$ cat config.mk
export PLATFORM = asap7
export DESIGN_NAME = alu_sweep_capture
export DESIGN_NICKNAME = d
export VERILOG_FILES = /design/src/rtl/alu_sweep_capture.sv
export SDC_FILE = /design/constraint.sdc
export NUM_CORES = 1
export LEC_CHECK = 0
export ABC_AREA = 1
export BUFFER_PORTS_ARGS = -buffer_cell BUFx3_ASAP7_75t_R
export CAP_MARGIN = 15
export CORE_ASPECT_RATIO = 1.5
export CORE_MARGIN = 1
export CORE_UTILIZATION = 45
export CORNER = TC
export DETAILED_ROUTE_END_ITERATION = 6
export PLACE_DENSITY_LB_ADDON = 0.2
export SYNTH_ARGS = -nofsm -noshare
export SYNTH_HDL_FRONTEND = slang
export SYNTH_SLANG_ARGS = --single-unit
export TNS_END_PERCENT = 100
$ cat constraint.sdc
# times in ps, capacitances in fF
create_clock -name clk -period 232 [get_ports clk]
set_input_delay 11.6 -clock clk [delete_from_list [all_inputs] [get_ports clk]]
set_output_delay 11.6 -clock clk [all_outputs]
set_load 1 [all_outputs]
$ cat src/rtl/alu_sweep_capture.sv
// Opcode sweeper and response compactor for a 32-bit combinational ALU.
// Steps aluc through all 16 opcodes with fixed operands and folds each settled result into a MISR.
module alu_sweep_capture #(
  parameter int                 WIDTH  = 32,
  parameter logic [WIDTH-1:0]   OP_A   = 32'h00000011,
  parameter logic [WIDTH-1:0]   OP_B   = 32'hfffffffe,
  parameter int                 SETTLE = 2,
  parameter logic [WIDTH+3:0]   POLY   = 36'h000000805
) (
  input  logic             clk,
  input  logic             rst_n,
  input  logic             start,
  output logic [WIDTH-1:0] a,
  output logic [WIDTH-1:0] b,
  output logic [3:0]       aluc,
  input  logic [WIDTH-1:0] r,
  input  logic             zero,
  input  logic             negative,
  input  logic             carry,
  input  logic             overflow,
  output logic             busy,
  output logic             done,
  output logic [WIDTH+3:0] signature,
  output logic [4:0]       sample_count
);

  localparam int CW = (SETTLE > 1) ? $clog2(SETTLE) : 1;
  localparam logic [CW-1:0] CNT_LAST = CW'(SETTLE - 1);

  typedef enum logic [1:0] {
    IDLE   = 2'd0,
    APPLY  = 2'd1,
    SAMPLE = 2'd2,
    DONE   = 2'd3
  } state_t;

  state_t           state_q;
  logic [CW-1:0]    cnt_q;
  logic [WIDTH-1:0] a_q;
  logic [WIDTH-1:0] b_q;
  logic [3:0]       aluc_q;
  logic             busy_q;
  logic             done_q;
  logic [WIDTH+3:0] sig_q;
  logic [WIDTH+3:0] sig_d;
  logic [4:0]       cnt_smp_q;

  // Galois-style MISR step: shift left, fold the ejected MSB back through POLY, absorb data.
  function automatic logic [WIDTH+3:0] misr_step(input logic [WIDTH+3:0] sig,
                                                 input logic [WIDTH+3:0] data);
    logic [WIDTH+3:0] fb;
    fb = sig[WIDTH+3] ? POLY : {(WIDTH+4){1'b0}};
    return {sig[WIDTH+2:0], 1'b0} ^ fb ^ data;
  endfunction

  assign sig_d = misr_step(sig_q, {overflow, carry, negative, zero, r});

  // Sweep sequencer: every output is a register updated here.
  always_ff @(posedge clk or negedge rst_n) begin
    if (!rst_n) begin
      state_q   <= IDLE;
      cnt_q     <= {CW{1'b0}};
      a_q       <= {WIDTH{1'b0}};
      b_q       <= {WIDTH{1'b0}};
      aluc_q    <= 4'd0;
      busy_q    <= 1'b0;
      done_q    <= 1'b0;
      sig_q     <= {(WIDTH+4){1'b0}};
      cnt_smp_q <= 5'd0;
    end else begin
      case (state_q)
        IDLE, DONE: begin
          if (start) begin
            state_q   <= APPLY;
            cnt_q     <= {CW{1'b0}};
            a_q       <= OP_A;
            b_q       <= OP_B;
            aluc_q    <= 4'd0;
            busy_q    <= 1'b1;
            done_q    <= 1'b0;
            sig_q     <= {(WIDTH+4){1'b0}};
            cnt_smp_q <= 5'd0;
          end else begin
            state_q <= state_q;
          end
        end
        APPLY: begin
          if (cnt_q == CNT_LAST) begin
            cnt_q   <= {CW{1'b0}};
            state_q <= SAMPLE;
          end else begin
            cnt_q <= cnt_q + {{(CW-1){1'b0}}, 1'b1};
          end
        end
        SAMPLE: begin
          sig_q     <= sig_d;
          cnt_smp_q <= cnt_smp_q + 5'd1;
          // Opcode 15 exits before the increment, so aluc never wraps.
          if (aluc_q == 4'd15) begin
            state_q <= DONE;
            busy_q  <= 1'b0;
            done_q  <= 1'b1;
          end else begin
            aluc_q  <= aluc_q + 4'd1;
            state_q <= APPLY;
          end
        end
        default: begin
          state_q <= IDLE;
        end
      endcase
    end
  end

  assign a            = a_q;
  assign b            = b_q;
  assign aluc         = aluc_q;
  assign busy         = busy_q;
  assign done         = done_q;
  assign signature    = sig_q;
  assign sample_count = cnt_smp_q;

endmodule

**After elaboration in Yosys (flattened, before gate mapping)**

Index checks and enable logic that the tools add are counted.
Widths: inputs -> output; s select.

- Flip-flop bits (word level): 52
- Bits in latches: 0
- RAM bits: 0
- Memory bits (read-only): 0
- Bits of input ports: 39
- Output and inout bits: 111
- Logic and storage cells: 52
- Memories kept: 0

- $add $sub $neg: 3
- $mul: 0
- Divide/modulo/power cells: 0
- Magnitude comparators: 0
- Equality and inequality tests: 8
- Shifts and indexed selects: 0
- Muxes and demuxes: 20
- Bitwise logic cells: 2
- Reduce and logical (&&, ||, !) cells: 10

Operators with widths:

| kind | count |
|---|---|
| $pmux 36 s2 | 1 |
| $mux 36 | 1 |
| $xor 36x12->36 | 1 |
| $xor 36x36->36 | 1 |
| $mux 12 | 1 |
| $pmux 5 s2 | 1 |
| $mux 4 | 2 |
| $ne 2x2->1 const B | 4 |
| $pmux 4 s2 | 1 |
| $reduce_and 2->1 | 4 |
| $mux 2 | 3 |
| $pmux 1 s2 | 3 |
| $pmux 2 s3 | 1 |
| $reduce_and 3->1 | 2 |
| $add 5x1->5 const B | 1 |
| $mux 1 | 5 |
| $mux 5 | 1 |
| $add 4x1->4 const B | 1 |
| $eq 2x2->1 const B | 2 |
| $eq 4x4->1 const B | 1 |
| $reduce_bool 2->1 | 2 |
| $eq 2x1->1 const B | 1 |
| $logic_not 2->1 | 1 |
| $reduce_or 2->1 | 1 |
| $add 1x1->1 const B | 1 |

**Logic depth before layout (Yosys ltp)**

Gate-level depths: netlist (run 1).

- Depth after elaboration: 4
- Depth in mapped cells: 6
- Depth with buffers taken out: 6

**Worst setup path after synthesis (run 1)**

Ideal clock, no wire load.

- Path type: reg2reg
- Start: reg state_q[0]
- End: reg sig_q[11], in the netlist signature[11]
- Library setup time: 28.5 ps
- Arrival time: 206.7 ps
- Required time: 203.5 ps
- Path slack: -3.2 ps
- Stages on the path, launching flop included: 7
- Buffers on the path: 1
- Period minus slack after synthesis: 235.2 ps
- Path through: DFFASRHQNx1 -> INVx4 -> NOR2x2 -> OAI21x1 -> BUFx6f -> NAND2x1 -> OAI21x1

- Word-level cells in the longest chain between the ends: 4
- Elaborated cells between the ends (all ways): 8
- Classes of those cells: eq/ne (3); mux (1); reduce/logical (4)

Ends and longest elaborated chain:

| item | line | source |
|---|---|---|
| start, declared | 37 | `state_t state_q;` |
| start signal, assigned | 84 | `state_q <= state_q;` |
| $eq 2x2->1 or $logic_not 2->1 (tied branches) | 71 | `case (state_q)` |
| $reduce_or 2->1 | 71 |  |
| $ne 2x2->1 (no line) or $reduce_bool 2->1 (tied branches) | - |  |
| $reduce_and 2->1 (no line) | - |  |
| end signal, assigned | 68 | `sig_q <= {(WIDTH+4){1'b0}};` |
| end signal, assigned | 81 | `sig_q <= {(WIDTH+4){1'b0}};` |
| end signal, assigned | 96 | `sig_q <= sig_d;` |
| end, declared | 44 | `logic [WIDTH+3:0] sig_q;` |

Parallel ways exist; a longest one is shown, timed or not.
A chain may end at the register's enable or synchronous reset.

**Worst setup path in the final report (run 1)**

- Start: reg state_q[0]
- End: reg sig_q[35], in the netlist signature[35]

Same word-level chain as after synthesis.

==> flow_summary.json, run 1 <==
{
  "die_h_microns": 14.2,
  "placed_area_sq_um": 56.7,
  "ys_top_cells_by_area": "DFFASRHQNx1 44%, XNOR2x2 13%, AO22x2 11%",
  "finalCriticalPeriod_ps": 227,
  "worstHoldPathType": "input pin to register",
  "root_buffer": "BUFx4",
  "ys_seq_elements": 51,
  "clock_latency_ps": 60,
  "ctsLongestPathBuffers": 2,
  "p_sw_uw": 489,
  "final_net_count": 533,
  "hold_violations": 0,
  "worstSetupPathType": "register to register",
  "ys_warn_count": 1,
  "vdd_drop_max_mv": 5.56,
  "die_area_sq_um": 143,
  "internal_power_uw": 797,
  "initial_core_util_pct": 46.4,
  "syn_inst": 309,
  "power_density_mw_per_mm2": 21300,
  "switching_share_pct": 38.0,
  "outcome": "completed",
  "cap_violations": 0,
  "ant_nets": 0,
  "ios": 150,
  "area_growth_pct": 36.1,
  "cts_buffers": 5,
  "vias": 3081,
  "grt_setup_unrepaired": "false",
  "cts.clk_slew.worst_paths_ps": 28,
  "power.clock.fraction_pct": 10.3,
  "pre_cts_slack_ps": -2.74,
  "cts_tree": "done",
  "fin_area_sq_um": 60.4,
  "grt_pass1_vias": 3178,
  "drc": 0,
  "crit_fanout": 22,
  "required_ps": 273,
  "hpwl_microns": 696,
  "grt_pass1_wl_microns": 1450,
  "p_comb_share_pct": 58.1,
  "cts_sinks": 51,
  "p_leak_nw": 47.0,
  "totalWireLength_microns": 922,
  "grt_max_degree": 52,
  "overflow": 0,
  "p_seq_share_pct": 31.7,
  "cp-start-kind": "register",
  "crit_path_end_kind": "register",
  "drt_iter0_drc": 36,
  "viasPerCell": 5.28,
  "drive_gt1_share_pct": 51.9,
  "num_rows": 44,
  "fin_crit_sh_pct": 97.7,
  "synth_cell_types": 24,
  "grt_usage_pct": 7.98,
  "core_area_sq_um": 95.6,
  "wire_per_inst_microns": 1.58,
  "syn_area_per_cell_sq_um": 0.144,
  "yosys.area.top_type": "DFFASRHQNx1",
  "dr.max_layer_used": "M5",
  "cts_max_level": 2,
  "setup_viol": 0,
  "dr.pass1.iters": 3,
  "netlist.area_leader.share_pct": 43.5,
  "gp_congestion": 0.527,
  "worst_slack_ps": 5.29,
  "arrival_ps": 268,
  "fmax_mhz": 4410,
  "route.m4.wl_microns": 90,
  "wl_m3_microns": 473,
  "diodes": 0,
  "worst_pin_slew_ps": 223,
  "wirelength_m2_microns": 273,
  "maxSlewHeadroom_pct": 30.3,
  "yosysSeqAreaShare_pct": 43.5,
  "final_max_slew_viol_count": 0,
  "mappedNetlistArea_sq_um": 44.4,
  "die_w_microns": 10.1,
  "io_buffers": 118,
  "finalClockSkew_ps": 4.49
}
## logic make-up (layout without fill, tap and decap cells)
| group | Yosys count | count (layout) | synth area share (%) |
|---|---|---|---|
| compound gates | 55 | 55 | 16.5 |
| simple gates | 34 | 34 | 7.78 |
| xor+xnor | 40 | 40 | 14.4 |
| buf+inv | 127 | 233 | 17.6 |
| flops | 51 | 51 | 43.5 |
| other cells | 2 | 82 | 0.197 |
## per-layer routing
layer | up-vias | track usage (%)
M1 | 1181 | -
M2 | 1600 | 13.9
M3 | 202 | 17.3
M4 | 98 | 2.93
M5 | 0 | 4.71
M6 | 0 | 0
M7 | - | 0
## sequential cells by signal (all words and copies together), names as in the netlist
signal        count
signature        36
sample_count      5
aluc              4
state_q           2
a                 1
busy              1
cnt_q             1
done              1
## Yosys cell counts (all sizes together)
| cell | count |
|---|---|
| BUF | 71 |
| INV | 56 |
| DFFASRHQN | 51 |
| XNOR2 | 35 |
| AO22 | 34 |
| NAND2 | 16 |
| NOR2 | 10 |
| OAI21 | 9 |
| AOI21 | 6 |
| XOR2 | 5 |
| AO21 | 4 |
| NAND3 | 3 |
| AND2 | 2 |
| NOR3 | 2 |
| OA21 | 1 |
| OAI22 | 1 |
| OR3 | 1 |
| TIEHI | 1 |
| TIELO | 1 |
## cell usage in the layout (no fill, tap or decap), drive strengths merged
cell type	n
AND2	2
AO21	4
AO22	34
AOI21	6
BUF	175
DFFASRHQN	51
INV	58
NAND2	16
NAND3	3
NOR2	10
NOR3	2
OA21	1
OAI21	9
OAI22	1
OR3	1
TIEHI	51
TIELO	31
XNOR2	35
XOR2	5
## through the flow
| stage | hold WS, ps | TNS [ps] | util (%) | total power, mW | instances |
|---|---|---|---|---|---|
| after floorplan | -9.56 | -14.4 | - | 0.938 | 389 |
| after global placement | 42.5 | 0 | 59.3 | 1.14 | 535 |
| after detailed placement | 43.1 | -7.02 | 59.3 | 1.14 | 535 |
| after CTS | 2.61 | 0 | 63.2 | 1.30 | 583 |
| after global routing | 1.24 | 0 | 63.2 | 1.34 | 583 |
| final | 5.16 | 0 | 63.2 | 1.29 | 583 |
## worst max-delay path, cell delays in order, from the launching register on
cell and delay, ps:
DFFASRHQNx1 78, INVx4 21, NOR2x2 15, OAI21x1 26, BUFx6f 34, AO22x2 28
## layout make-up
class	count	area, sq um
tie cells	82	3.59
flip-flops and latches	51	19.3
multi-input cells	129	17.2
repair buffers	169	14.5
clock buffers	6	0.583
well taps	88	2.57
clock inverters	2	0.146
fillers	533	35.2
inverters	56	2.49
## power groups by stage
stage	clock network (mW)	logic [mW]	registers, mW
floorplan	0	0.521	0.417
global placement	0	0.722	0.419
detailed placement	0	0.725	0.420
CTS	0.135	0.753	0.408
global route	0.142	0.785	0.414
finish	0.132	0.747	0.407
## repair_timing
action / CTS / global route
gates cloned: 0 / 0
setup endpoints to repair: 32 / 22
setup buffers: 1 / 0
hold buffers: 39 / 0
hold endpoints to repair: 92 / 0
pin swaps: 0 / 0
gates resized for setup: 1 / 1
## worst paths after layout
| path | start | to | slack (ps) | cells past startpoint |
|---|---|---|---|---|
| min reg2reg | busy | busy | 55 | 1 |
| min in group asynchronous | rst_n | signature[8] | 24 | 3 |
| max reg2reg | state_q[0] | signature[35] | 5 | 5 |
| max in group asynchronous | rst_n | signature[22] | 165 | 3 |
| max | state_q[0] | signature[35] | 5 | 5 |
| min | r[2] | signature[2] | 5 | 4 |
Power figures use the tool's default switching activity.
==> run 2, diff against run 1 <==
--- a/config.mk
+++ b/config.mk
@@ -9,7 +9,7 @@
 export BUFFER_PORTS_ARGS = -buffer_cell BUFx3_ASAP7_75t_R
 export CAP_MARGIN = 15
 export CORE_ASPECT_RATIO = 1.5
-export CORE_MARGIN = 1
+export CORE_MARGIN = 0.5
 export CORE_UTILIZATION = 45
 export CORNER = TC
 export DETAILED_ROUTE_END_ITERATION = 6
==> flow_summary.json, run 2 (synthesis gave the netlist of run 1 again) <==
{
  "outcome": "completed",
  "hpwl_microns": 607,
  "r2r_slack_ps": 9,
  "grt_usage_pct": 9.03,
  "cts_tree": "done",
  "cts.clk_slew.worst_paths_ps": 27,
  "multi_input_area_sq_um": 17.2,
  "hold-worst-slack_ps": 3.61,
  "worstSetupPathType": "register to register",
  "ios": 150,
  "area_growth_pct": 36.2,
  "crit_path_end_kind": "register",
  "regArea_sq_um": 19.3,
  "required_ps": 276,
  "core_area_sq_um": 95.6,
  "mostFrequentLayoutCell": "BUFx3",
  "setup_viol": 0,
  "cp-start-kind": "register",
  "crit_fanout": 20,
  "final_max_slew_viol_count": 0,
  "grt_pass1_wl_microns": 1390,
  "dr.pass1.iters": 4,
  "arrival_ps": 267,
  "grt_setup_unrepaired": "false",
  "ctsLongestPathBuffers": 2,
  "drive_gt1_share_pct": 51.7,
  "grt_pass1_vias": 3199,
  "root_buffer": "BUFx4",
  "cts_sinks": 51,
  "die_area_sq_um": 120,
  "cts_buffers": 5,
  "cap_violations": 0,
  "power_density_mw_per_mm2": 21500,
  "cts_max_level": 2,
  "worstHoldPathType": "input pin to register",
  "fin_util_pct": 63.2,
  "fillers": 554,
  "viasPerCell": 5.35,
  "io_buffers": 118,
  "route.m4.wl_microns": 69,
  "largest_register_ffs": 36,
  "vdd_drop_max_mv": 5.25,
  "hold_violations": 0,
  "wirelength_m2_microns": 276,
  "vias": 3108,
  "overflow": 0,
  "final_cell_mix": "125 x BUFx3, 55 x INVx1, 51 x DFFASRHQNx1, 51 x TIEHIx1, 38 x BUFx2",
  "totalWireLength_microns": 846,
  "maxSlewHeadroom_pct": 27.7,
  "finalCriticalPeriod_ps": 223,
  "drt_iter0_drc": 33,
  "fin_crit_sh_pct": 96.2,
  "p_leak_nw": 47.2,
  "num_rows": 44,
  "gp_congestion": 0.519,
  "finalClockSkew_ps": 3.71,
  "wl_m3_microns": 440,
  "wire_per_inst_microns": 1.46,
  "initial_core_util_pct": 46.4,
  "pre_cts_slack_ps": -3.51,
  "diodes": 0,
  "grt_max_degree": 52,
  "clock_latency_ps": 58,
  "fmax_mhz": 4480,
  "die_w_microns": 9.11,
  "die_h_microns": 13.2,
  "final_net_count": 532,
  "ant_nets": 0,
  "worst_pin_slew_ps": 231,
  "worst_slack_ps": 8.77,
  "drc": 0
}
==> run 2: changes by cell type in the layout (fill, tap and decap cells not counted), sizes merged <==
cell  previous run  this run
INV             58        56
==> run 2: stage by stage <==
stage | cell area [sq um] | power [mW] | TNS [ps] | std cells
6_report | 60.4 | 1.30 | 0 | 581
5_1_grt | 60.4 | 1.35 | 0 | 581
4_1_cts | 60.4 | 1.31 | 0 | 581
3_5_place_dp | 56.6 | 1.14 | -6.38 | 535
3_3_place_gp | 56.6 | 1.13 | 0 | 535
2_1_floorplan | 47.9 | 0.938 | -14.4 | 389
==> run 2: path summary, 6_finish.rpt <==
kind | from | end | cells after the start
max reg2reg | state_q[0] | state_q[1] | 6
min in group asynchronous | rst_n | signature[5] | 3
min | r[11] | signature[11] | 4
min reg2reg | a[0] | a[0] | 1
max in group asynchronous | rst_n | signature[21] | 3
max | state_q[0] | state_q[1] | 6
==> run 2: routing by layer <==
metal / part of all wire (%) / vias to the layer above / GRT usage [%]
M1: - / 1178 / -
M2: 33 / 1618 / 18.1
M3: 52 / 211 / 19.2
M4: 8.2 / 101 / 2.19
M5: 7.0 / 0 / 4.27
M6: 0 / 0 / 0
M7: 0 / - / 0
==> run 2: worst max-delay path, stage by stage, from the launching register on <==
cell and delay (ps):
DFFASRHQNx1 82, INVx4 23, NOR2x2 16, OAI21x1 20, BUFx6f 32, NOR2x1 20, NOR2x1 13
==> run 2: timing repair <==
item / in CTS / in global routing
hold endpoints to repair: 91 / 0
resized for setup: 0 / 3
hold buffers: 38 / 0
setup buffers: 1 / 0
setup endpoints to repair: 3 / 33
==> run 2: layout make-up <==
| class | instances | area share (%) |
|---|---|---|
| flip-flops and latches | 51 | 32.0 |
| repair buffers | 168 | 23.8 |
| multi-input cells | 129 | 28.4 |
| clock buffers | 7 | 1.47 |
| inverters | 56 | 4.12 |
| well taps | 88 | 4.25 |
| tie cells | 82 | 5.93 |
==> run 2: report_power, final <==
group	internal (mW)	switching [mW]	total [mW]
clock network	0.0718	0.0789	0.151
registers	0.342	0.0685	0.410
logic	0.405	0.334	0.739
==> run 3, diff against run 2 <==
--- a/config.mk
+++ b/config.mk
@@ -13,7 +13,7 @@
 export CORE_UTILIZATION = 45
 export CORNER = TC
 export DETAILED_ROUTE_END_ITERATION = 6
-export PLACE_DENSITY_LB_ADDON = 0.2
+export PLACE_DENSITY = 0.83
 export SYNTH_ARGS = -nofsm -noshare
 export SYNTH_HDL_FRONTEND = slang
 export SYNTH_SLANG_ARGS = --single-unit
==> flow_summary.json, run 3 (synthesis gave the netlist of run 1 again) <==
{
  "area_growth_pct": 35.6,
  "drc": 0,
  "vdd_drop_max_mv": 6.02,
  "largest_register_ffs": 36,
  "worstSetupPathType": "register to register",
  "fin_util_pct": 63.0,
  "worstReg2RegEnd": "signature[24]",
  "ant_nets": 0,
  "cap_violations": 0,
  "p_seq_share_pct": 32.0,
  "diodes": 0,
  "die_w_microns": 9.11,
  "drt_iter0_drc": 24,
  "die_area_sq_um": 120,
  "placed_area_sq_um": 56.5,
  "die_h_microns": 13.2,
  "final_cells": 580,
  "mostFrequentLayoutCell": "BUFx3",
  "finalCriticalPeriod_ps": 224,
  "wire_per_inst_microns": 1.51,
  "p_comb_share_pct": 56.7,
  "r2r_slack_ps": 8,
  "placedCellCount": 534,
  "totalWireLength_microns": 873,
  "internal_power_uw": 803,
  "power.clock.fraction_pct": 11.3,
  "required_ps": 274,
  "regArea_sq_um": 19.3,
  "arrival_ps": 267,
  "cts.clk_slew.worst_paths_ps": 28,
  "ctsLongestPathBuffers": 2,
  "grt_setup_unrepaired": "false",
  "grt_pass1_wl_microns": 1400,
  "initial_core_util_pct": 46.4,
  "clock_latency_ps": 59,
  "crit_fanout": 31,
  "fin_area_sq_um": 60.2,
  "switching_share_pct": 37.8,
  "outcome": "completed",
  "power_density_mw_per_mm2": 21400,
  "grt_pass1_vias": 3087,
  "drive_gt1_share_pct": 51.8,
  "multi_input_area_sq_um": 17.2,
  "viasPerCell": 5.39,
  "root_buffer": "BUFx4",
  "fillers": 464,
  "gp_congestion": 0.533,
  "cp-start-kind": "register",
  "final_cell_mix": "124 x BUFx3, 54 x INVx1, 51 x DFFASRHQNx1, 51 x TIEHIx1, 39 x BUFx2",
  "core_area_sq_um": 95.6,
  "grt_usage_pct": 9.18,
  "final_net_count": 530,
  "cts_sinks": 51,
  "min_to": "state_q[0]",
  "cts_setup_buffers": 0,
  "hold-worst-slack_ps": 1.22,
  "cts_tree": "done",
  "fin_crit_sh_pct": 96.8,
  "worstHoldPathType": "input pin to register",
  "min_path_cells": 5,
  "timing.rr.start": "state_q[0]",
  "hpwl_microns": 654,
  "p_leak_nw": 46.8,
  "final_max_slew_viol_count": 0,
  "setup_viol": 0,
  "ios": 150,
  "finalClockSkew_ps": 3.99,
  "cts_buffers": 5,
  "dr.pass1.iters": 3,
  "num_rows": 44,
  "overflow": 0,
  "crit_path_end_kind": "register",
  "io_buffers": 118,
  "grt_max_degree": 52,
  "cts_max_level": 2,
  "rr_worst_depth": 4,
  "fmax_mhz": 4450,
  "vias": 3125,
  "worst_pin_slew_ps": 247,
  "p_sw_uw": 487,
  "maxSlewHeadroom_pct": 22.9,
  "min_from": "start",
  "hold_violations": 0
}
[run 3: cell count changes in the layout (fill, tap and decap cells not counted), sizes merged]
cell,previous run,this run
BUF,175,173
INV,56,57
[run 3: worst max path at each step]
stage / start / to / slack (ps) / cells after the start
2_1_floorplan: state_q[0] / signature[11] / -3 / 6
3_3_place_gp: state_q[1] / state_q[1] / 13 / 5
3_5_place_dp: state_q[1] / state_q[1] / 6 / 5
4_1_cts: state_q[1] / state_q[1] / 6 / 5
5_1_grt: a[0] / b[3] / 2 / 3
6_report: state_q[0] / signature[24] / 8 / 4
[run 3: critical path, stage by stage, from the launching register on]
cell	delay (ps)
DFFASRHQNx1	80
INVx4	20
NOR2x2	16
BUFx3	41
AO22x2	36
[run 3: final cells by class]
type / instances / share of cell area [%]
Sequential cell: 51 / 32.1
Multi-Input combinational cell: 129 / 28.5
Timing Repair Buffer: 166 / 23.5
Tie cell: 82 / 5.96
Tap cell: 88 / 4.26
Inverter: 56 / 4.16
Clock buffer: 7 / 1.31
Clock inverter: 1 / 0.145
[run 3: layer usage]
metal	wire length [microns]	part of all wire, %	vias to the layer above	track usage, %
M1	-	-	1175	-
M2	272	31	1597	18.5
M3	457	52	253	19.6
M4	78	8.9	100	1.69
M5	64	7.3	0	4.61
M6	0	0	0	0
M7	0	0	-	0
[run 3: what timing repair did]
item,CTS,global route
setup endpoints to repair,24,40
hold endpoints to repair,92,1
hold buffers,37,1
pin swaps,0,0
resized for setup,1,2
[run 3: through the flow]
step / power, mW / worst slack, ps / setup TNS [ps]
CTS: 1.29 / 5.70 / 0
global placement: 1.13 / 12.9 / 0
floorplan: 0.938 / -3.15 / -14.4
detailed placement: 1.13 / 6.29 / 0
global route: 1.34 / 1.59 / 0
finish: 1.29 / 7.52 / 0
[run 3: power by group through the flow]
| stage | logic [mW] | clock network [mW] | registers (mW) |
|---|---|---|---|
| 2_1_floorplan | 0.521 | 0 | 0.417 |
| 3_3_place_gp | 0.709 | 0 | 0.416 |
| 3_5_place_dp | 0.716 | 0 | 0.418 |
| 4_1_cts | 0.732 | 0.148 | 0.412 |
| 5_1_grt | 0.766 | 0.155 | 0.419 |
| 6_report | 0.732 | 0.146 | 0.412 |
